**src/rtl/mips_pkg.sv**
```systemverilog
// Shared MIPS pipeline types and constants.
// Used by the fetch stage and its next-PC logic.
package mips_pkg;

    localparam int XLEN   = 32;
    localparam int JIDX_W = 26;

    localparam logic [XLEN-1:0] NOP_INSTR    = 32'h0000_0000;
    localparam logic [XLEN-1:0] RESET_PC_DEF = 32'h0000_0000;

    typedef enum logic [1:0] {
        SEL_SEQ,
        SEL_HOLD,
        SEL_JUMP,
        SEL_BRANCH
    } pc_sel_e;

    typedef struct packed {
        logic [XLEN-1:0] pc;
        logic [XLEN-1:0] pcplus4;
        logic [XLEN-1:0] instr;
        logic            valid;
    } if_id_t;

endpackage

```
**src/rtl/fetch_stage_if.sv**
```systemverilog
// Fetch stage bus: hazard/redirect control, imem port, IF/ID outputs.
// master = fetch stage, slave = surrounding pipeline/imem.
interface fetch_stage_if
    import mips_pkg::*;
#(
    parameter int IMEM_AW = 6
);
    logic               stall_i;
    logic               flush_i;
    logic               branch_taken_i;
    logic [XLEN-1:0]    branch_target_i;
    logic               jump_i;
    logic [JIDX_W-1:0]  jump_index_i;
    logic [IMEM_AW-1:0] imem_addr_o;
    logic [XLEN-1:0]    imem_rd_i;
    logic [XLEN-1:0]    pc_o;
    logic [XLEN-1:0]    pcplus4_o;
    logic [XLEN-1:0]    instr_o;
    logic               valid_o;
    logic               misalign_o;
    logic [XLEN-1:0]    fetch_count_o;

    modport master (
        input  stall_i, flush_i,
        input  branch_taken_i, branch_target_i,
        input  jump_i, jump_index_i,
        input  imem_rd_i,
        output imem_addr_o,
        output pc_o, pcplus4_o, instr_o, valid_o,
        output misalign_o, fetch_count_o
    );

    modport slave (
        output stall_i, flush_i,
        output branch_taken_i, branch_target_i,
        output jump_i, jump_index_i,
        output imem_rd_i,
        input  imem_addr_o,
        input  pc_o, pcplus4_o, instr_o, valid_o,
        input  misalign_o, fetch_count_o
    );

endinterface

```
**src/rtl/fetch_stage_pc_next.sv**
```systemverilog
// Combinational next-PC select for the fetch stage.
// Branch (older, from EX) beats jump (ID) beats stall beats PC+4.
module pc_next
    import mips_pkg::*;
(
    input  logic [XLEN-1:0]   pc,
    input  logic [XLEN-1:0]   id_pcplus4,
    input  logic              stall,
    input  logic              branch_taken,
    input  logic [XLEN-1:0]   branch_target,
    input  logic              jump,
    input  logic [JIDX_W-1:0] jump_index,
    output logic [XLEN-1:0]   next_pc,
    output logic [XLEN-1:0]   pc_plus4,
    output logic              redirect,
    output logic              misalign
);
    pc_sel_e         sel;
    logic [XLEN-1:0] jump_target;

    assign pc_plus4    = pc + 32'd4;
    assign jump_target = {id_pcplus4[31:28], jump_index, 2'b00};

    // Priority-encode the PC source.
    always_comb begin
        sel = SEL_SEQ;
        priority case (1'b1)
            branch_taken: sel = SEL_BRANCH;
            jump:         sel = SEL_JUMP;
            stall:        sel = SEL_HOLD;
            default:      sel = SEL_SEQ;
        endcase
    end

    // Mux the PC and flag redirects; jump targets are aligned by construction.
    always_comb begin
        next_pc  = pc_plus4;
        redirect = 1'b0;
        misalign = 1'b0;
        unique case (sel)
            SEL_BRANCH: begin
                next_pc  = {branch_target[31:2], 2'b00};
                redirect = 1'b1;
                misalign = |branch_target[1:0];
            end
            SEL_JUMP: begin
                next_pc  = jump_target;
                redirect = 1'b1;
            end
            SEL_HOLD: next_pc = pc;
            default:  next_pc = pc_plus4;
        endcase
    end

endmodule

```
**src/rtl/fetch_stage.sv**
```systemverilog
// MIPS instruction-fetch stage: PC, imem addressing, IF/ID register.
// imem is combinational, so each fetch completes in one cycle.
module fetch_stage
    import mips_pkg::*;
#(
    parameter logic [XLEN-1:0] RESET_PC = RESET_PC_DEF,
    parameter int              IMEM_AW  = 6
) (
    input logic           clk,
    input logic           reset,
    fetch_stage_if.master bus
);
    logic [XLEN-1:0] pc;
    logic [XLEN-1:0] pc_nxt;
    logic [XLEN-1:0] pc_plus4;
    logic [XLEN-1:0] fetch_cnt;
    logic            redirect;
    logic            misal_nxt;
    logic            misalign;
    if_id_t          if_id;

    pc_next u_pc_next (
        .pc            (pc),
        .id_pcplus4    (if_id.pcplus4),
        .stall         (bus.stall_i),
        .branch_taken  (bus.branch_taken_i),
        .branch_target (bus.branch_target_i),
        .jump          (bus.jump_i),
        .jump_index    (bus.jump_index_i),
        .next_pc       (pc_nxt),
        .pc_plus4      (pc_plus4),
        .redirect      (redirect),
        .misalign      (misal_nxt)
    );

    assign bus.imem_addr_o   = pc[IMEM_AW+1:2];
    assign bus.pc_o          = if_id.pc;
    assign bus.pcplus4_o     = if_id.pcplus4;
    assign bus.instr_o       = if_id.instr;
    assign bus.valid_o       = if_id.valid;
    assign bus.misalign_o    = misalign;
    assign bus.fetch_count_o = fetch_cnt;

    // PC, IF/ID latch with flush/redirect bubbles, sticky misalign, counter.
    always_ff @(posedge clk) begin
        if (reset) begin
            pc        <= RESET_PC;
            if_id     <= '0;
            fetch_cnt <= '0;
            misalign  <= 1'b0;
        end else begin
            pc <= pc_nxt;
            if (misal_nxt) begin
                misalign <= 1'b1;
            end
            if (bus.flush_i || redirect) begin
                if_id.instr <= NOP_INSTR;
                if_id.valid <= 1'b0;
            end else if (!bus.stall_i) begin
                if_id <= '{
                    pc:      pc,
                    pcplus4: pc_plus4,
                    instr:   bus.imem_rd_i,
                    valid:   1'b1
                };
                fetch_cnt <= fetch_cnt + 32'd1;
            end
        end
    end

endmodule

```
**src/flat_wrapper.sv**
```systemverilog
// flat-port wrapper written by rule: the top's interface ports become plain ports
module fetch_stage_flat import mips_pkg::*;
#(
    parameter logic [XLEN-1:0] RESET_PC = RESET_PC_DEF,
    parameter int              IMEM_AW  = 6
)
  (clk, reset, bus_stall_i, bus_flush_i, bus_branch_taken_i, bus_branch_target_i, bus_jump_i, bus_jump_index_i, bus_imem_rd_i, bus_imem_addr_o, bus_pc_o, bus_pcplus4_o, bus_instr_o, bus_valid_o, bus_misalign_o, bus_fetch_count_o);
  fetch_stage_if #(.IMEM_AW(IMEM_AW)) bus_i ();
  input logic clk;
  input logic reset;
  input wire logic [$bits(bus_i.stall_i)-1:0] bus_stall_i;
  input wire logic [$bits(bus_i.flush_i)-1:0] bus_flush_i;
  input wire logic [$bits(bus_i.branch_taken_i)-1:0] bus_branch_taken_i;
  input wire logic [$bits(bus_i.branch_target_i)-1:0] bus_branch_target_i;
  input wire logic [$bits(bus_i.jump_i)-1:0] bus_jump_i;
  input wire logic [$bits(bus_i.jump_index_i)-1:0] bus_jump_index_i;
  input wire logic [$bits(bus_i.imem_rd_i)-1:0] bus_imem_rd_i;
  output wire logic [$bits(bus_i.imem_addr_o)-1:0] bus_imem_addr_o;
  output wire logic [$bits(bus_i.pc_o)-1:0] bus_pc_o;
  output wire logic [$bits(bus_i.pcplus4_o)-1:0] bus_pcplus4_o;
  output wire logic [$bits(bus_i.instr_o)-1:0] bus_instr_o;
  output wire logic [$bits(bus_i.valid_o)-1:0] bus_valid_o;
  output wire logic [$bits(bus_i.misalign_o)-1:0] bus_misalign_o;
  output wire logic [$bits(bus_i.fetch_count_o)-1:0] bus_fetch_count_o;
  assign bus_i.stall_i = bus_stall_i;
  assign bus_i.flush_i = bus_flush_i;
  assign bus_i.branch_taken_i = bus_branch_taken_i;
  assign bus_i.branch_target_i = bus_branch_target_i;
  assign bus_i.jump_i = bus_jump_i;
  assign bus_i.jump_index_i = bus_jump_index_i;
  assign bus_i.imem_rd_i = bus_imem_rd_i;
  assign bus_imem_addr_o = bus_i.imem_addr_o;
  assign bus_pc_o = bus_i.pc_o;
  assign bus_pcplus4_o = bus_i.pcplus4_o;
  assign bus_instr_o = bus_i.instr_o;
  assign bus_valid_o = bus_i.valid_o;
  assign bus_misalign_o = bus_i.misalign_o;
  assign bus_fetch_count_o = bus_i.fetch_count_o;
  fetch_stage #(.RESET_PC(RESET_PC), .IMEM_AW(IMEM_AW)) u_core (.clk(clk), .reset(reset), .bus(bus_i));
endmodule
```
**config.mk**
```make
export PLATFORM = ihp-sg13g2
export DESIGN_NAME = fetch_stage_flat
export DESIGN_NICKNAME = d
export VERILOG_FILES = /design/src/rtl/mips_pkg.sv /design/src/rtl/fetch_stage_if.sv /design/src/rtl/fetch_stage_pc_next.sv /design/src/rtl/fetch_stage.sv /design/src/flat_wrapper.sv
export SDC_FILE = /design/constraint.sdc
export NUM_CORES = 1
export LEC_CHECK = 0
export ABC_AREA = 1
export CAP_MARGIN = 10
export CELL_PAD_IN_SITES_DETAIL_PLACEMENT = 1
export CELL_PAD_IN_SITES_GLOBAL_PLACEMENT = 1
export CORE_ASPECT_RATIO = 0.75
export CORE_MARGIN = 25
export CORE_UTILIZATION = 35
export CTS_CLUSTER_DIAMETER = 30
export DETAILED_ROUTE_END_ITERATION = 8
export DONT_BUFFER_PORTS = 1
export PLACE_DENSITY_LB_ADDON = 0.12
export SYNTH_ARGS = -nofsm -noshare
export SYNTH_HDL_FRONTEND = slang
export SYNTH_SLANG_ARGS = --single-unit
```
**constraint.sdc**
```tcl
create_clock -name clk -period 2.45 [get_ports clk]
set_input_delay 0.49 -clock clk [delete_from_list [all_inputs] [get_ports clk]]
set_output_delay 0.49 -clock clk [all_outputs]
set_load 0.01 [all_outputs]
```
**ihp-sg13g2_excerpts/config.mk**
```make
# Excerpt of ihp-sg13g2/config.mk
# A value set with ?= is a default, which the design's own settings replace.
export DONT_USE_CELLS += \
sg13g2_lgcp_1 \
sg13g2_sighold \
sg13g2_slgcp_1 \
sg13g2_dfrbp_2
export IO_PLACER_V ?= Metal2
export IO_PLACER_H ?= Metal3
export CORE_MARGIN ?= 17.5
export PLACE_DENSITY ?= 0.65
export MIN_ROUTING_LAYER    ?= Metal2
export MAX_ROUTING_LAYER    ?= Metal5
```
**ihp-sg13g2_excerpts/tech.lef**
```lef
# Excerpt of ihp-sg13g2/lef/sg13g2_tech.lef
LAYER Metal2
  TYPE ROUTING ;
  DIRECTION VERTICAL ;
  PITCH 0.48 ;
  WIDTH 0.20 ;
END Metal2
LAYER Metal3
  TYPE ROUTING ;
  DIRECTION HORIZONTAL ;
  PITCH 0.42 ;
  WIDTH 0.20 ;
END Metal3
LAYER Metal4
  TYPE ROUTING ;
  DIRECTION VERTICAL ;
  PITCH 0.48 ;
  WIDTH 0.20 ;
END Metal4
LAYER Metal5
  TYPE ROUTING ;
  DIRECTION HORIZONTAL ;
  PITCH 0.42 ;
  WIDTH 0.20 ;
END Metal5
# Excerpt of ihp-sg13g2/lef/sg13g2_stdcell.lef
SITE CoreSite
  CLASS CORE ;
  SIZE 0.48 BY 3.78 ;
END CoreSite
```
**ihp-sg13g2_excerpts/setRC.tcl**
```tcl
# Excerpt of ihp-sg13g2/setRC.tcl
# kohm/um and pF/um, for estimates until the routed wires are extracted.
set_layer_rc -layer Metal2 -resistance 2.53519E-03 -capacitance 1.69121E-04
set_layer_rc -layer Metal3 -resistance 1.54329E-03 -capacitance 1.82832E-04
set_layer_rc -layer Metal4 -resistance 6.31424E-04 -capacitance 1.66454E-04
set_layer_rc -layer Metal5 -resistance 6.84051E-04 -capacitance 8.57431E-05
set_wire_rc -signal -resistance 2.07259E-03 -capacitance 1.73072E-04
set_wire_rc -clock -resistance 2.48603E-03 -capacitance 1.44812E-04
```
**ihp-sg13g2_excerpts/cells.lib**
```liberty
/* Parts of the Liberty data used for synthesis and timing (excerpt, values as in the source). It
   holds, for a selection of cell families, the type with the most total area after synthesis of run
   1. It also covers part of the worst setup path after layout of run 1. Delay tables are given for
   some arcs of that path. Other cells, attributes and tables are omitted. */
/* ihp-sg13g2/lib/sg13g2_stdcell_typ_1p20V_25C.lib */
library (sg13g2_stdcell_typ_1p20V_25C) {
  delay_model : table_lookup;
  capacitive_load_unit (1,pf);
  leakage_power_unit : "1pW";
  time_unit : "1ns";
  voltage_unit : "1V";
  nom_temperature : 25;
  nom_voltage : 1.2;
  operating_conditions (sg13g2_stdcell_typ_1p20V_25C) {
    process : 1;
    temperature : 25;
    voltage : 1.2;
  }
  lu_table_template (TIMING_DELAY_7x7ds1) {
    variable_1 : input_net_transition;
    variable_2 : total_output_net_capacitance;
  }
  cell (sg13g2_a21oi_1) {
    area : 9.072;
    cell_leakage_power : 114.477;
    pin (Y) {
      direction : "output";
      function : "!((A1*A2)+B1)";
    }
    pin (A1) {
      direction : "input";
      capacitance : 0.00301392;
      rise_capacitance : 0.00298592;
      fall_capacitance : 0.00304192;
    }
    pin (A2) {
      direction : "input";
      capacitance : 0.00304949;
      rise_capacitance : 0.00309582;
      fall_capacitance : 0.00300316;
    }
    pin (B1) {
      direction : "input";
      capacitance : 0.00287829;
      rise_capacitance : 0.0029488;
      fall_capacitance : 0.00280779;
    }
  }
  cell (sg13g2_buf_2) {
    area : 9.072;
    pin (X) {
      direction : "output";
      function : "A";
      timing () {
        related_pin : "A";
        timing_sense : positive_unate;
        timing_type : combinational;
        cell_fall (TIMING_DELAY_7x7ds1) {
          index_1 ("0.0186, 0.0966, 0.174, 0.3294, 0.6408, 1.263, 2.5074");
          index_2 ("0.001, 0.0468, 0.078, 0.1296, 0.216, 0.36, 0.6");
          values ( \
            "0.0610477, 0.122568, 0.157706, 0.215185, 0.311077, 0.470558, 0.736255", \
            "0.0973287, 0.160149, 0.195372, 0.252816, 0.348678, 0.508213, 0.773823", \
            "0.121182, 0.185907, 0.221283, 0.278717, 0.374545, 0.533945, 0.799671", \
            "0.154834, 0.224317, 0.259635, 0.317004, 0.4127, 0.572011, 0.837483", \
            "0.200369, 0.278554, 0.314848, 0.371552, 0.466412, 0.625818, 0.890958", \
            "0.25536, 0.348347, 0.386094, 0.442896, 0.537948, 0.696205, 0.961124", \
            "0.323575, 0.436744, 0.478766, 0.539276, 0.635419, 0.794093, 1.05872" \
          );
        }
      }
    }
    pin (A) {
      direction : "input";
      capacitance : 0.00261926;
      rise_capacitance : 0.002663;
      fall_capacitance : 0.00257552;
    }
  }
  cell (sg13g2_dfrbpq_1) {
    area : 48.9888;
    cell_leakage_power : 510.516;
    pin (Q) {
      direction : "output";
      function : "IQ";
    }
    pin (CLK) {
      direction : "input";
      capacitance : 0.00276968;
      rise_capacitance : 0.00296935;
      fall_capacitance : 0.00253673;
    }
    pin (D) {
      direction : "input";
      capacitance : 0.00141962;
      rise_capacitance : 0.00140953;
      fall_capacitance : 0.00142972;
    }
    pin (RESET_B) {
      direction : "input";
      capacitance : 0.00508666;
      rise_capacitance : 0.00509659;
      fall_capacitance : 0.00507838;
    }
    ff (IQ,IQN) {
      clear : "RESET_B'";
      clocked_on : "CLK";
      next_state : "D";
    }
  }
  cell (sg13g2_inv_1) {
    area : 5.4432;
    cell_leakage_power : 63.0032;
    pin (Y) {
      direction : "output";
      function : "!(A)";
    }
    pin (A) {
      direction : "input";
      capacitance : 0.00286745;
      rise_capacitance : 0.0029192;
      fall_capacitance : 0.00281571;
    }
  }
  cell (sg13g2_nand2_1) {
    area : 7.2576;
    cell_leakage_power : 81.2456;
    pin (Y) {
      direction : "output";
      function : "!(A*B)";
    }
    pin (A) {
      direction : "input";
      capacitance : 0.00288593;
      rise_capacitance : 0.00292764;
      fall_capacitance : 0.00284422;
    }
    pin (B) {
      direction : "input";
      capacitance : 0.00297812;
      rise_capacitance : 0.00309603;
      fall_capacitance : 0.0028602;
    }
  }
  cell (sg13g2_nand3_1) {
    area : 9.072;
    pin (Y) {
      direction : "output";
      function : "!(A*B*C)";
      timing () {
        related_pin : "C";
        timing_sense : negative_unate;
        timing_type : combinational;
        cell_rise (TIMING_DELAY_7x7ds1) {
          index_1 ("0.0186, 0.0966, 0.174, 0.3294, 0.6408, 1.263, 2.5074");
          index_2 ("0.001, 0.0234, 0.039, 0.0648, 0.108, 0.18, 0.3");
          values ( \
            "0.0313866, 0.0958941, 0.139441, 0.211636, 0.330721, 0.53022, 0.861751", \
            "0.0617536, 0.139592, 0.184045, 0.255866, 0.375537, 0.575159, 0.906614", \
            "0.0792797, 0.175198, 0.224006, 0.298042, 0.417999, 0.617091, 0.948859", \
            "0.102656, 0.231595, 0.291776, 0.376799, 0.503878, 0.705288, 1.03718", \
            "0.132787, 0.314283, 0.394878, 0.504831, 0.656829, 0.876483, 1.21634", \
            "0.167397, 0.421963, 0.536974, 0.685804, 0.887002, 1.15827, 1.54223", \
            "0.202573, 0.555001, 0.719473, 0.935239, 1.21367, 1.58174, 2.07117" \
          );
        }
      }
    }
    pin (A) {
      direction : "input";
      capacitance : 0.00287977;
      rise_capacitance : 0.00291574;
      fall_capacitance : 0.0028438;
    }
    pin (B) {
      direction : "input";
      capacitance : 0.00300949;
      rise_capacitance : 0.00311491;
      fall_capacitance : 0.00290407;
    }
    pin (C) {
      direction : "input";
      capacitance : 0.00297917;
      rise_capacitance : 0.00310025;
      fall_capacitance : 0.00285809;
    }
  }
  cell (sg13g2_o21ai_1) {
    area : 9.072;
    cell_leakage_power : 126.64;
    pin (Y) {
      direction : "output";
      function : "!((A1+A2)*B1)";
    }
    pin (A1) {
      direction : "input";
      capacitance : 0.00337155;
      rise_capacitance : 0.00346418;
      fall_capacitance : 0.00327892;
    }
    pin (A2) {
      direction : "input";
      capacitance : 0.0033406;
      rise_capacitance : 0.00352754;
      fall_capacitance : 0.00315366;
    }
    pin (B1) {
      direction : "input";
      capacitance : 0.00320963;
      rise_capacitance : 0.00329962;
      fall_capacitance : 0.00311964;
    }
  }
}
```
The excerpt's cells in the synthesized netlist of run 1.
Instances and area: dfrbpq_1 (count 156, total area 7642.3 µm²); a21oi_1 (count 111, total area 1007.0 µm²); nand2_1 (count 122, total area 885.4 µm²); o21ai_1 (count 73, total area 662.3 µm²); inv_1 (count 92, total area 500.8 µm²); nand3_1 (count 13, total area 117.9 µm²); buf_2 (count 3, total area 27.2 µm²); other types (22) (count 266, total area 2777.8 µm²); total (count 836, total area 13620.7 µm²).

Slew, load and delay along the final worst setup path of run 1. With extracted wires. A load is pins plus wire; the timer also models wire resistance, so a delay can differ from the table's value at that load.

Path type: register to register. Clock arrival at the launching flip-flop: 0.3644 ns.

Arc by arc: dfrbpq_1 (timing arc CLK -> Q, edge in and out rise -> rise, wire delay to the input 0.0000 ns, slew at the input 0.0254 ns, fanout 2, load 0.0118 pF, arc delay 0.1909 ns); nand2_2 (timing arc A -> Y, edge in and out rise -> fall, wire delay to the input 0.0002 ns, slew at the input 0.0568 ns, fanout 3, load 0.0194 pF, arc delay 0.0825 ns); nor3_2 (timing arc C -> Y, edge in and out fall -> rise, wire delay to the input 0.0002 ns, slew at the input 0.0726 ns, fanout 2, load 0.0111 pF, arc delay 0.1089 ns); nand4_1 (timing arc A -> Y, edge in and out rise -> fall, wire delay to the input 0.0003 ns, slew at the input 0.1081 ns, fanout 2, load 0.0119 pF, arc delay 0.1773 ns); nor3_2 (timing arc C -> Y, edge in and out fall -> rise, wire delay to the input 0.0002 ns, slew at the input 0.1686 ns, fanout 2, load 0.0096 pF, arc delay 0.1256 ns); nand4_1 (timing arc A -> Y, edge in and out rise -> fall, wire delay to the input 0.0002 ns, slew at the input 0.1132 ns, fanout 2, load 0.0121 pF, arc delay 0.1813 ns); nor3_2 (timing arc C -> Y, edge in and out fall -> rise, wire delay to the input 0.0002 ns, slew at the input 0.1702 ns, fanout 2, load 0.0150 pF, arc delay 0.1529 ns); nand4_1 (timing arc C -> Y, edge in and out rise -> fall, wire delay to the input 0.0004 ns, slew at the input 0.1421 ns, fanout 1, load 0.0043 pF, arc delay 0.1432 ns); buf_2 (timing arc A -> X, edge in and out fall -> fall, wire delay to the input 0.0000 ns, slew at the input 0.0922 ns, fanout 2, load 0.0133 pF, arc delay 0.1120 ns); nor3_2 (timing arc C -> Y, edge in and out fall -> rise, wire delay to the input 0.0003 ns, slew at the input 0.0344 ns, fanout 4, load 0.0165 pF, arc delay 0.1216 ns); nand4_1 (timing arc C -> Y, edge in and out rise -> fall, wire delay to the input 0.0003 ns, slew at the input 0.1371 ns, fanout 1, load 0.0032 pF, arc delay 0.1322 ns); buf_2 (timing arc A -> X, edge in and out fall -> fall, wire delay to the input 0.0000 ns, slew at the input 0.0822 ns, fanout 3, load 0.0166 pF, arc delay 0.1118 ns); nor2_2 (timing arc B -> Y, edge in and out fall -> rise, wire delay to the input 0.0002 ns, slew at the input 0.0388 ns, fanout 4, load 0.0186 pF, arc delay 0.0927 ns); nand3_1 (timing arc A -> Y, edge in and out rise -> fall, wire delay to the input 0.0001 ns, slew at the input 0.0954 ns, fanout 2, load 0.0111 pF, arc delay 0.1357 ns); buf_1 (timing arc A -> X, edge in and out fall -> fall, wire delay to the input 0.0001 ns, slew at the input 0.1196 ns, fanout 2, load 0.0081 pF, arc delay 0.1096 ns); nand3_1 (timing arc C -> Y, edge in and out fall -> rise, wire delay to the input 0.0001 ns, slew at the input 0.0368 ns, fanout 1, load 0.0040 pF, arc delay 0.0474 ns); a21oi_1 (timing arc A1 -> Y, edge in and out rise -> fall, wire delay to the input 0.0000 ns, slew at the input 0.0524 ns, fanout 1, load 0.0026 pF, arc delay 0.0591 ns).

Data arrival time: 2.4517 ns. Required time: 2.6935 ns. Slack: 0.2418 ns.

==> flow_summary_export.csv, run 1 <==
group,metric,value,unit
worst_hold_path,holdPathStages,1,
finish,n_fill_cell,2631,
drt,viasPerCell,5.65,
yosys,ys_ff_latch,156,
global_route,grt_use_total,0.0748,
placement,gp_congestion,0.541,
die,start_util,0.361,
yosys,yosysTopAreaCell,"dfrbpq_1",
die,num_io_pins,232,
finish,final_cells,1091,
die,die_h,221,um
clock_tree,clk_path_buf_depth,3,
die,taps,0,
worst_setup_path,cp_max_fo,4,
drt,wl_metal3,15.7,mm
drt,postRouteAntennaNets,0,
clock_tree,cts_max_level,5,
drt,dr_total_vias,6165,
finish,n_antenna_cell,0,
drt,drc_errors,0,
global_route,grt_pass1_vias,6925,
finish,fin_util,0.439,
yosys,seq_area_frac_synth,0.561,
yosys,netlist_area,13600,um2
sta,fin_skew,0.00362,ns
clock_tree,cts_hold_buffers,0,
global_route,antenna_found_initial,0,
placement,numPortBuffers,0,
yosys,synth_comb_area_leader,"compound AO/OA/AOI/OAI gates",
worst_hold_path,hp-class,"primary input to flip-flop",
worst_setup_path,rrSetupSlack,0.24,ns
finish,fin_nets,1185,
power_and_ir_drop,cellPowerDensity,401,nW/um2
global_route,grt_max_degree,58,
worst_setup_path,r2r-start,"u_core.pc[2]$_SDFFE_PP0N_",
yosys,synthSimpleGateAreaFrac,0.160,
clock_tree,cts.sinks,156,
worst_setup_path,worstPathRequired,2.69,ns
finish,drive_above_1_share,0.0797,
die,die_x,278,um
sta,layout_min_cycle_time,2.21,ns
worst_setup_path,endpoint_kind,"flip-flop",
yosys,syn_inst,836,
worst_hold_path,worstHoldStart,"reset",
global_route,grt_pass1_wl,51.5,mm
sta,finalSetupViolCount,0,
sta,worst_slew_pin_slew,0.347,ns
sta,drv_slew,0,
run,cap_viol_max_count,0,
power_and_ir_drop,peakVddDrop,0.00517,V
worst_setup_path,slowest_delay,0.19,ns
placement,place_inst,1025,
drt,wl_metal2,19.2,mm
worst_setup_path,slowest_stage,"dfrbpq_1",
yosys,synth_xor_area_frac,0.0224,
yosys,synth_compound_area_frac,0.178,
power_and_ir_drop,leakage,1310,nW
worst_setup_path,crit_chain,"nand2_2 -> nor3_2 -> nand4_1 -> nor3_2 -> nand4_1 -> nor3_2 -> nand4_1 -> buf_2 -> nor3_2 -> nand4_1 -> buf_2 -> nor2_2 -> nand3_1 -> buf_1 -> nand3_1 -> a21oi_1",
drt,firstDrtPassIters,4,
clock_tree,clk_pin_slew,0.03,ns
drt,highest_layer,"Metal4",
clock_tree,cts-root-buf,"buf_8",
sta,timing.final.hold_violations,0,
sta,final.setup.tns,0,ns
worst_setup_path,r2r.worst_path.cells,16,
yosys,synthTopCellsByArea,"dfrbpq_1 56%, a21oi_1 7.4%, nand2_1 6.5%",
worst_setup_path,critPathBufInv,3,
sta,period_share,0.901,
yosys,muxShareOfSynthArea,0,
global_route,overflow,0,
worst_setup_path,worstSetupPathType,"flip-flop to flip-flop",
power_and_ir_drop,power,6.65,mW
status,status,"finished, violations left",
status,violations,"fanout limit",
worst_setup_path,crit_arrival,2.45,ns
worst_setup_path,worst_setup_path_start_kind,"flip-flop",
worst_setup_path,timing.rr.end,"u_core.pc[30]$_SDFFE_PP0N_",
clock_tree,clock_latency,0.37,ns
clock_tree,cts_tree,"built",
drt,drtIter0Drc,233,
drt,dr_wl_metal4,71,um
sta,fmax,0.453,GHz
drt,wirelength,35.0,mm
drt,wl_per_cell,32.1,um
sta,slew-limit-headroom,0.862,
clock_tree,numCtsBuffers,49,
yosys,synth.yosys.warnings,1,
placement,dp_hpwl,27.9,mm
worst_hold_path,hold_end,"u_core.bus.fetch_count_o[7]$_SDFFE_PP0P_",
yosys,syn_area_per_cell,16.3,um2
worst_setup_path,critPathTopFamily,"simple AND/OR/NAND/NOR gates",
yosys,netlist.area_leader.share,0.561,
die,coreArea,37800,um2
die,fp-row-count,44,
yosys,yosysUniqueCellTypes,29,
finish,areaGrowthSynthToFinish,21.8,%
sta,fanout_violations,1,
die,dieArea,61300,um2
worst max path at each step:
stage                              startpoint  slack [ns]  cells after the start                                        end
finish              u_core.pc[2]$_SDFFE_PP0N_        0.24                     16                 u_core.pc[30]$_SDFFE_PP0N_
global route        u_core.pc[2]$_SDFFE_PP0N_       -0.02                     16                 u_core.pc[29]$_SDFFE_PP0N_
CTS                 u_core.pc[2]$_SDFFE_PP0N_        0.02                     15                 u_core.pc[31]$_SDFFE_PP0N_
detailed placement         bus_branch_taken_i       -0.02                     22  u_core.bus.fetch_count_o[24]$_SDFFE_PP0P_
global placement           bus_branch_taken_i        0.02                     22  u_core.bus.fetch_count_o[24]$_SDFFE_PP0P_
floorplan                  bus_branch_taken_i       -0.04                     23  u_core.bus.fetch_count_o[24]$_SDFFE_PP0P_
kinds of logic after synthesis:
family | after synthesis
AO/OA/AOI/OAI | 236
XOR/XNOR | 21
flip-flops | 156
other | 2
buffers and inverters | 160
AND/OR/NAND/NOR | 261
cells in the mapped netlist:
cell / number
dfrbpq_1: 156
nand2_1: 122
a21oi_1: 111
inv_1: 92
o21ai_1: 73
buf_1: 54
a221oi_1: 50
nor2_1: 44
nor3_1: 37
xnor2_1: 19
nand3_1: 13
buf_4: 9
nand4_1: 9
and2_1: 7
nor2_2: 6
nor3_2: 6
nand2_2: 5
nand2b_1: 4
buf_2: 3
nor2b_1: 3
nor2b_2: 3
inv_2: 2
xor2_1: 2
a21oi_2: 1
a22oi_1: 1
and3_1: 1
nor4_2: 1
tiehi: 1
tielo: 1
where the power goes:
part	total, mW	switching (mW)	internal (mW)
registers	3.59	0.0486	3.54
clock network	2.83	0.886	1.94
logic	0.236	0.167	0.0689
cell type report:
cell class | count | area (um2) | area share
tie | 160 | 1160 | 0.0700
timing repair buffer | 110 | 822 | 0.0495
clock buffer | 49 | 1500 | 0.0906
clock inverter | 4 | 21.8 | 0.00131
sequential | 156 | 7640 | 0.461
multi-input combinational | 518 | 4930 | 0.297
inverter | 94 | 515 | 0.0311
per-layer routing:
layer,vias to the layer above,global-route usage
Metal4,0,0
Metal1,3306,-
Metal3,17,0.126
Metal5,-,0
Metal2,2842,0.179
metrics by stage:
stage | hold slack, ns | setup WS [ns] | cell area, um2
floorplan | 0.291 | -0.0402 | 14800
global placement | 0.325 | 0.0190 | 15000
detailed placement | 0.330 | -0.0222 | 15000
CTS | 0.182 | 0.0231 | 16500
global route | 0.161 | -0.0190 | 16600
finish | 0.186 | 0.242 | 16600
timing repair:
action	4_1_cts	5_1_grt
endpoints found under the setup margin	0	15
gates resized for setup	0	1
setup buffers	0	13
registers in the layout, indices dropped and copies added (netlist names):
register and count:
u_core.bus.pcplus4_o 30, u_core.bus.instr_o 32, u_core.bus.fetch_count_o 32, u_core.bus.pc_o 30, u_core.pc 30, u_core.bus.valid_o 1
u_core.bus.misalign_o 1
cell usage in the layout, fill, tap and decap left out, types with 5 or more instances in the layout:
cell type | synthesis | routed
nor2_2 | 6 | 6
nand3_1 | 13 | 13
o21ai_1 | 73 | 73
a221oi_1 | 50 | 50
xnor2_1 | 19 | 19
nor3_1 | 37 | 36
nor3_2 | 6 | 7
buf_1 | 54 | 103
inv_1 | 92 | 96
nor2_1 | 44 | 44
buf_16 | 0 | 16
buf_2 | 3 | 5
dfrbpq_1 | 156 | 156
buf_8 | 0 | 33
nand2_2 | 5 | 11
and2_1 | 7 | 7
nand2_1 | 122 | 116
nand4_1 | 9 | 9
tiehi | 1 | 156
a21oi_1 | 111 | 111
Note: power is estimated with default switching activity, not from simulation.
==> run 2, diff against run 1 <==
Settings changed: CORE_MARGIN 25 to 20.
==> flow_summary_export.csv, run 2 (synthesis results as in run 1) <==
group,metric,value,unit
worst_setup_path,worstPathRequired,2.70,ns
drt,dr_total_vias,6064,
placement,numPortBuffers,0,
status,status,"finished, violations left",
run,cap_viol_max_count,0,
drt,highest_layer,"Metal4",
drt,drtIter0Drc,152,
sta,worst_slew_pin_slew,0.341,ns
global_route,grt_use_total,0.0780,
worst_setup_path,crit_arrival,2.53,ns
worst_setup_path,cp_max_fo,4,
placement,gp_congestion,0.545,
global_route,antenna_found_initial,0,
placement,dpl_worst_slack,-0.0293,ns
clock_tree,cts_hold_buffers,0,
clock_tree,clk_path_buf_depth,3,
sta,fanout_violations,1,
placement,place_inst,1011,
drt,wl_metal3,15.6,mm
die,dieArea,56500,um2
sta,drv_slew,0,
clock_tree,cts.sinks,156,
global_route,grt_pass1_vias,6726,
worst_setup_path,critPathBufInv,3,
clock_tree,cts_max_level,5,
clock_tree,numCtsBuffers,49,
drt,viasPerCell,5.66,
worst_setup_path,endpoint_kind,"flip-flop",
drt,drc_errors,0,
finish,fin_util,0.435,
clock_tree,clk_pin_slew,0.03,ns
sta,period_share,0.931,
drt,postRouteAntennaNets,0,
drt,wl_per_cell,31.3,um
drt,wl_metal2,17.8,mm
power_and_ir_drop,leakage,1320,nW
clock_tree,cts-root-buf,"buf_8",
die,fp-row-count,44,
finish,drive_above_1_share,0.0858,
worst_setup_path,worst_setup_path_start_kind,"flip-flop",
sta,fin_skew,0.00677,ns
worst_hold_path,hp-class,"primary input to flip-flop",
worst_setup_path,worstSetupPathType,"flip-flop to flip-flop",
die,start_util,0.360,
finish,final_cells,1072,
finish,areaGrowthSynthToFinish,20.9,%
sta,fin_ws,0.169,ns
sta,fmax,0.438,GHz
global_route,overflow,0,
finish,final_cell_mix,"156 x tiehi, 155 x dfrbpq_1, 116 x nand2_1, 111 x a21oi_1, 95 x inv_1",
worst_setup_path,critPathTopFamily,"simple AND/OR/NAND/NOR gates",
drt,wirelength,33.6,mm
die,die_h,211,um
worst_setup_path,slowest_stage,"dfrbpq_2",
clock_tree,clock_latency,0.37,ns
power_and_ir_drop,cellPowerDensity,404,nW/um2
sta,timing.final.hold_violations,0,
finish,final_common_cell,"tiehi",
power_and_ir_drop,power,6.65,mW
clock_tree,cts_tree,"built",
worst_setup_path,r2r-start,"u_core.pc[5]$_SDFFE_PP0N_",
sta,finalSetupViolCount,0,
power_and_ir_drop,peakVddDrop,0.00843,V
worst_setup_path,crit_chain,"inv_2 -> nor3_2 -> nand4_1 -> nor3_2 -> nand4_1 -> nor3_2 -> nand4_1 -> buf_2 -> nor3_2 -> nand4_1 -> buf_2 -> nor2_2 -> nand3_1 -> nand2_2 -> nand2_2 -> nand2_2 -> a21oi_2",
finish,fin_nets,1166,
worst_setup_path,cp-startpoint,"u_core.pc[5]$_SDFFE_PP0N_",
worst_setup_path,timing.rr.end,"u_core.pc[31]$_SDFFE_PP0N_",
global_route,grt_pass1_wl,49.8,mm
sta,hold_ws,0.184,ns
status,violations,"fanout limit",
worst_setup_path,rrSetupSlack,0.17,ns
die,coreArea,37800,um2
sta,layout_min_cycle_time,2.28,ns
finish,n_antenna_cell,0,
drt,dr_wl_metal4,157,um
die,taps,0,
sta,slew-limit-headroom,0.864,
global_route,grt_max_degree,58,
worst_setup_path,crit_path_end,"u_core.pc[31]$_SDFFE_PP0N_",
die,die_x,268,um
placement,dp_hpwl,26.6,mm
worst_setup_path,crit_cells,17,
drt,firstDrtPassIters,4,
die,num_io_pins,232,
worst_setup_path,slowest_delay,0.22,ns
worst_setup_path,r2r.worst_path.cells,17,
-- run 2: where the power goes --
group | internal [mW] | switching, mW
logic | 0.0680 | 0.162
clock network | 1.94 | 0.886
registers | 3.54 | 0.0503
total | 5.55 | 1.10
-- run 2: timing repair --
action | 4_1_cts | 5_1_grt
endpoints found under the setup margin | 2 | 20
pin swaps | 1 | 9
gates resized for setup | 0 | 4
cloned | 0 | 0
setup buffers | 1 | 7
-- run 2: how the worst min path moves through the flow --
| stage | cells past startpoint | to | from |
|---|---|---|---|
| 2_1_floorplan | 2 | u_core.bus.pc_o[20]$_SDFFE_PP0P_ | u_core.bus.pc_o[20]$_SDFFE_PP0P_ |
| 3_3_place_gp | 2 | u_core.pc[26]$_SDFFE_PP0N_ | u_core.pc[26]$_SDFFE_PP0N_ |
| 3_5_place_dp | 2 | u_core.bus.pc_o[18]$_SDFFE_PP0P_ | u_core.pc[18]$_SDFFE_PP0N_ |
| 4_1_cts | 1 | u_core.bus.fetch_count_o[7]$_SDFFE_PP0P_ | reset |
| 5_1_grt | 1 | u_core.bus.fetch_count_o[7]$_SDFFE_PP0P_ | reset |
| 6_report | 1 | u_core.bus.fetch_count_o[7]$_SDFFE_PP0P_ | reset |
-- run 2: stage by stage --
stage                     instance area [um2]  TNS (ns)
after floorplan                         14800   -0.0590
after global placement                  14900         0
after detailed placement                14900   -0.0296
after CTS                               16400         0
after global routing                    16500   -0.0873
final                                   16500         0
-- run 2: layout make-up --
cell class                 count  area [um2]
tie                          160        1160
timing repair buffer          91         693
multi-input combinational    518        4930
clock inverter                 4        21.8
fill                        2605       21400
inverter                      94         517
clock buffer                  49        1500
sequential                   156        7640
-- run 2: worst register-to-register path, stage delays in order, from the launching register on --
cell      delay [ns]
dfrbpq_2        0.22
inv_2           0.06
nor3_2          0.13
nand4_1         0.18
nor3_2          0.13
nand4_1         0.18
nor3_2          0.15
nand4_1         0.13
buf_2           0.11
nor3_2          0.13
nand4_1         0.12
buf_2           0.11
nor2_2          0.11
nand3_1         0.17
nand2_2         0.06
nand2_2         0.07
nand2_2         0.04
a21oi_2         0.06
-- run 2: routing by layer --
| layer | global-route usage | up-vias |
|---|---|---|
| Metal4 | 0 | 0 |
| Metal5 | 0 | - |
| Metal1 | - | 3266 |
| Metal3 | 0.133 | 14 |
| Metal2 | 0.184 | 2784 |
==> run 3, diff against run 2 <==
--- a/config.mk
+++ b/config.mk
@@ -18,2 +18,3 @@
 export PLACE_DENSITY_LB_ADDON = 0.12
+export RECOVER_POWER = 100
 export SYNTH_ARGS = -nofsm -noshare
==> constraint.sdc (replaced) <==
create_clock -name clk -period 2.45 [get_ports clk]
set_input_delay 0.3675 -clock clk [delete_from_list [all_inputs] [get_ports clk]]
set_output_delay 0.3675 -clock clk [all_outputs]
set_load 0.01 [all_outputs]
==> flow_summary_export.csv, run 3 (synthesis results as in run 1) <==
group,metric,value,unit
finish,multi_input_area,4920,um2
drt,firstDrtPassIters,4,
clock_tree,clk_pin_slew,0.03,ns
drt,viasPerCell,5.70,
sta,fanout_violations,1,
clock_tree,cts_tree,"built",
finish,final_common_cell,"tiehi",
drt,wl_metal2,18.5,mm
worst_setup_path,critPathBufInv,3,
clock_tree,cts_hold_buffers,0,
finish,n_antenna_cell,0,
run,cap_viol_max_count,0,
sta,worst_slew_pin_slew,0.399,ns
drt,postRouteAntennaNets,0,
placement,gp_congestion,0.532,
worst_setup_path,cp_max_fo,4,
finish,n_fill_cell,2623,
status,violations,"fanout limit",
global_route,grt_max_degree,58,
worst_setup_path,cpMostUsedCell,"nor3_2",
die,die_h,211,um
sta,drv_slew,0,
sta,rsz0062_at_grt,"yes",
clock_tree,cts-root-buf,"buf_8",
die,dieArea,56500,um2
finish,areaGrowthSynthToFinish,20.9,%
power_and_ir_drop,peakVddDrop,0.00633,V
sta,fin_ws,0.176,ns
sta,fmax,0.440,GHz
power_and_ir_drop,power,6.66,mW
die,start_util,0.360,
placement,numPortBuffers,0,
placement,dpl_worst_slack,-0.109,ns
drt,drtIter0Drc,188,
power_and_ir_drop,cellPowerDensity,404,nW/um2
sta,hold_ws,0.0626,ns
die,num_io_pins,232,
clock_tree,clk_path_buf_depth,3,
worst_setup_path,worstPathRequired,2.70,ns
global_route,grt_use_total,0.0795,
drt,wl_per_cell,31.9,um
clock_tree,numCtsBuffers,49,
sta,slew-limit-headroom,0.841,
finish,seqCellArea,7650,um2
global_route,grt_pass1_wl,50.5,mm
worst_setup_path,worstSetupPathType,"flip-flop to flip-flop",
power_and_ir_drop,leakage,1320,nW
finish,final_cell_mix,"156 x tiehi, 154 x dfrbpq_1, 122 x nand2_1, 109 x a21oi_1, 97 x inv_1",
global_route,grt_pass1_vias,6630,
clock_tree,clock_latency,0.37,ns
worst_hold_path,hp-class,"primary input to flip-flop",
worst_setup_path,crit_chain,"nand2_2 -> nor3_2 -> nand4_1 -> nor3_2 -> nand4_1 -> nor3_2 -> nand4_1 -> buf_2 -> nor3_2 -> nand4_1 -> buf_2 -> buf_8 -> nor3_2 -> nand3_1 -> nand2_2 -> nand2_2 -> a21oi_2",
die,fp-row-count,44,
die,coreArea,37800,um2
worst_setup_path,worst_setup_path_start_kind,"flip-flop",
drt,dr_wl_metal4,343,um
clock_tree,cts_max_level,5,
sta,timing.final.hold_violations,0,
drt,dr_total_vias,6120,
global_route,overflow,0,
finish,fin_nets,1168,
sta,fin_skew,0.00551,ns
clock_tree,cts.sinks,156,
drt,wl_metal3,15.5,mm
drt,wirelength,34.3,mm
sta,final.setup.tns,0,ns
sta,finalSetupViolCount,0,
sta,layout_min_cycle_time,2.27,ns
worst_setup_path,crit_arrival,2.52,ns
sta,period_share,0.928,
worst_setup_path,slowest_delay,0.23,ns
worst_setup_path,slowest_stage,"dfrbpq_2",
placement,dp_hpwl,27.0,mm
worst_setup_path,critPathTopFamily,"simple AND/OR/NAND/NOR gates",
die,taps,0,
die,die_x,268,um
drt,drc_errors,0,
worst_setup_path,endpoint_kind,"flip-flop",
placement,place_inst,1008,
finish,final_cells,1074,
finish,drive_above_1_share,0.0764,
global_route,antenna_found_initial,0,
status,status,"finished, violations left",
[run 3: cell count changes in the layout (fill, tap and decap cells not counted), moves of 2 or more]
cell     delta
buf_1       +7
nand2_1     +6
nand2_2     -6
buf_2       -5
a21oi_1     -2
a21oi_2     +2
inv_1       +2
inv_2       -2
[run 3: worst paths after layout]
path | slack (ns) | to | cells after the start | start
setup reg to reg | 0.18 | u_core.pc[31]$_SDFFE_PP0N_ | 17 | u_core.pc[2]$_SDFFE_PP0N_
hold reg to reg | 0.32 | u_core.bus.pc_o[29]$_SDFFE_PP0P_ | 2 | u_core.bus.pc_o[29]$_SDFFE_PP0P_
hold / removal | 0.06 | u_core.bus.fetch_count_o[7]$_SDFFE_PP0P_ | 1 | reset
setup / recovery | 0.18 | u_core.pc[31]$_SDFFE_PP0N_ | 17 | u_core.pc[2]$_SDFFE_PP0N_
[run 3: power by group]
part           switching, mW  total [mW]  internal [mW]
registers             0.0525        3.60           3.54
logic                  0.163       0.230         0.0669
clock network          0.891        2.83           1.94
total                   1.11        6.66           5.55
[run 3: what timing repair did]
item                       CTS  global route
gates resized for setup      1            15
pin swaps                    7            15
setup endpoints to repair    6            21
cloned                       0             0
setup buffers                4             9
[run 3: cell type report]
type / instances / area share
Multi-Input combinational cell: 518 / 0.299
Inverter: 94 / 0.0312
Tie cell: 160 / 0.0705
Timing Repair Buffer: 93 / 0.0424
Sequential cell: 156 / 0.464
Clock buffer: 49 / 0.0913
Clock inverter: 4 / 0.00132
[run 3: metrics by stage]
stage / util / area, um2
CTS: 0.433 / 16400
detailed placement: 0.392 / 14800
finish: 0.435 / 16500
global placement: 0.392 / 14800
floorplan: - / 14800
global route: 0.435 / 16500
[run 3: worst register-to-register path: stages (launching register included)]
cell and delay, ns:
dfrbpq_2 0.23, nand2_2 0.10, nor3_2 0.10, nand4_1 0.17
nor3_2 0.14, nand4_1 0.17, nor3_2 0.15, nand4_1 0.12
buf_2 0.12, nor3_2 0.15, nand4_1 0.12, buf_2 0.13
buf_8 0.08, nor3_2 0.11, nand3_1 0.12, nand2_2 0.06
nand2_2 0.05, a21oi_2 0.06
[run 3: per-layer routing]
metal | share of wire | track usage
Metal2 | 0.54 | 0.193
Metal3 | 0.45 | 0.132
Metal4 | 0.010 | 0
Metal5 | 0 | 0
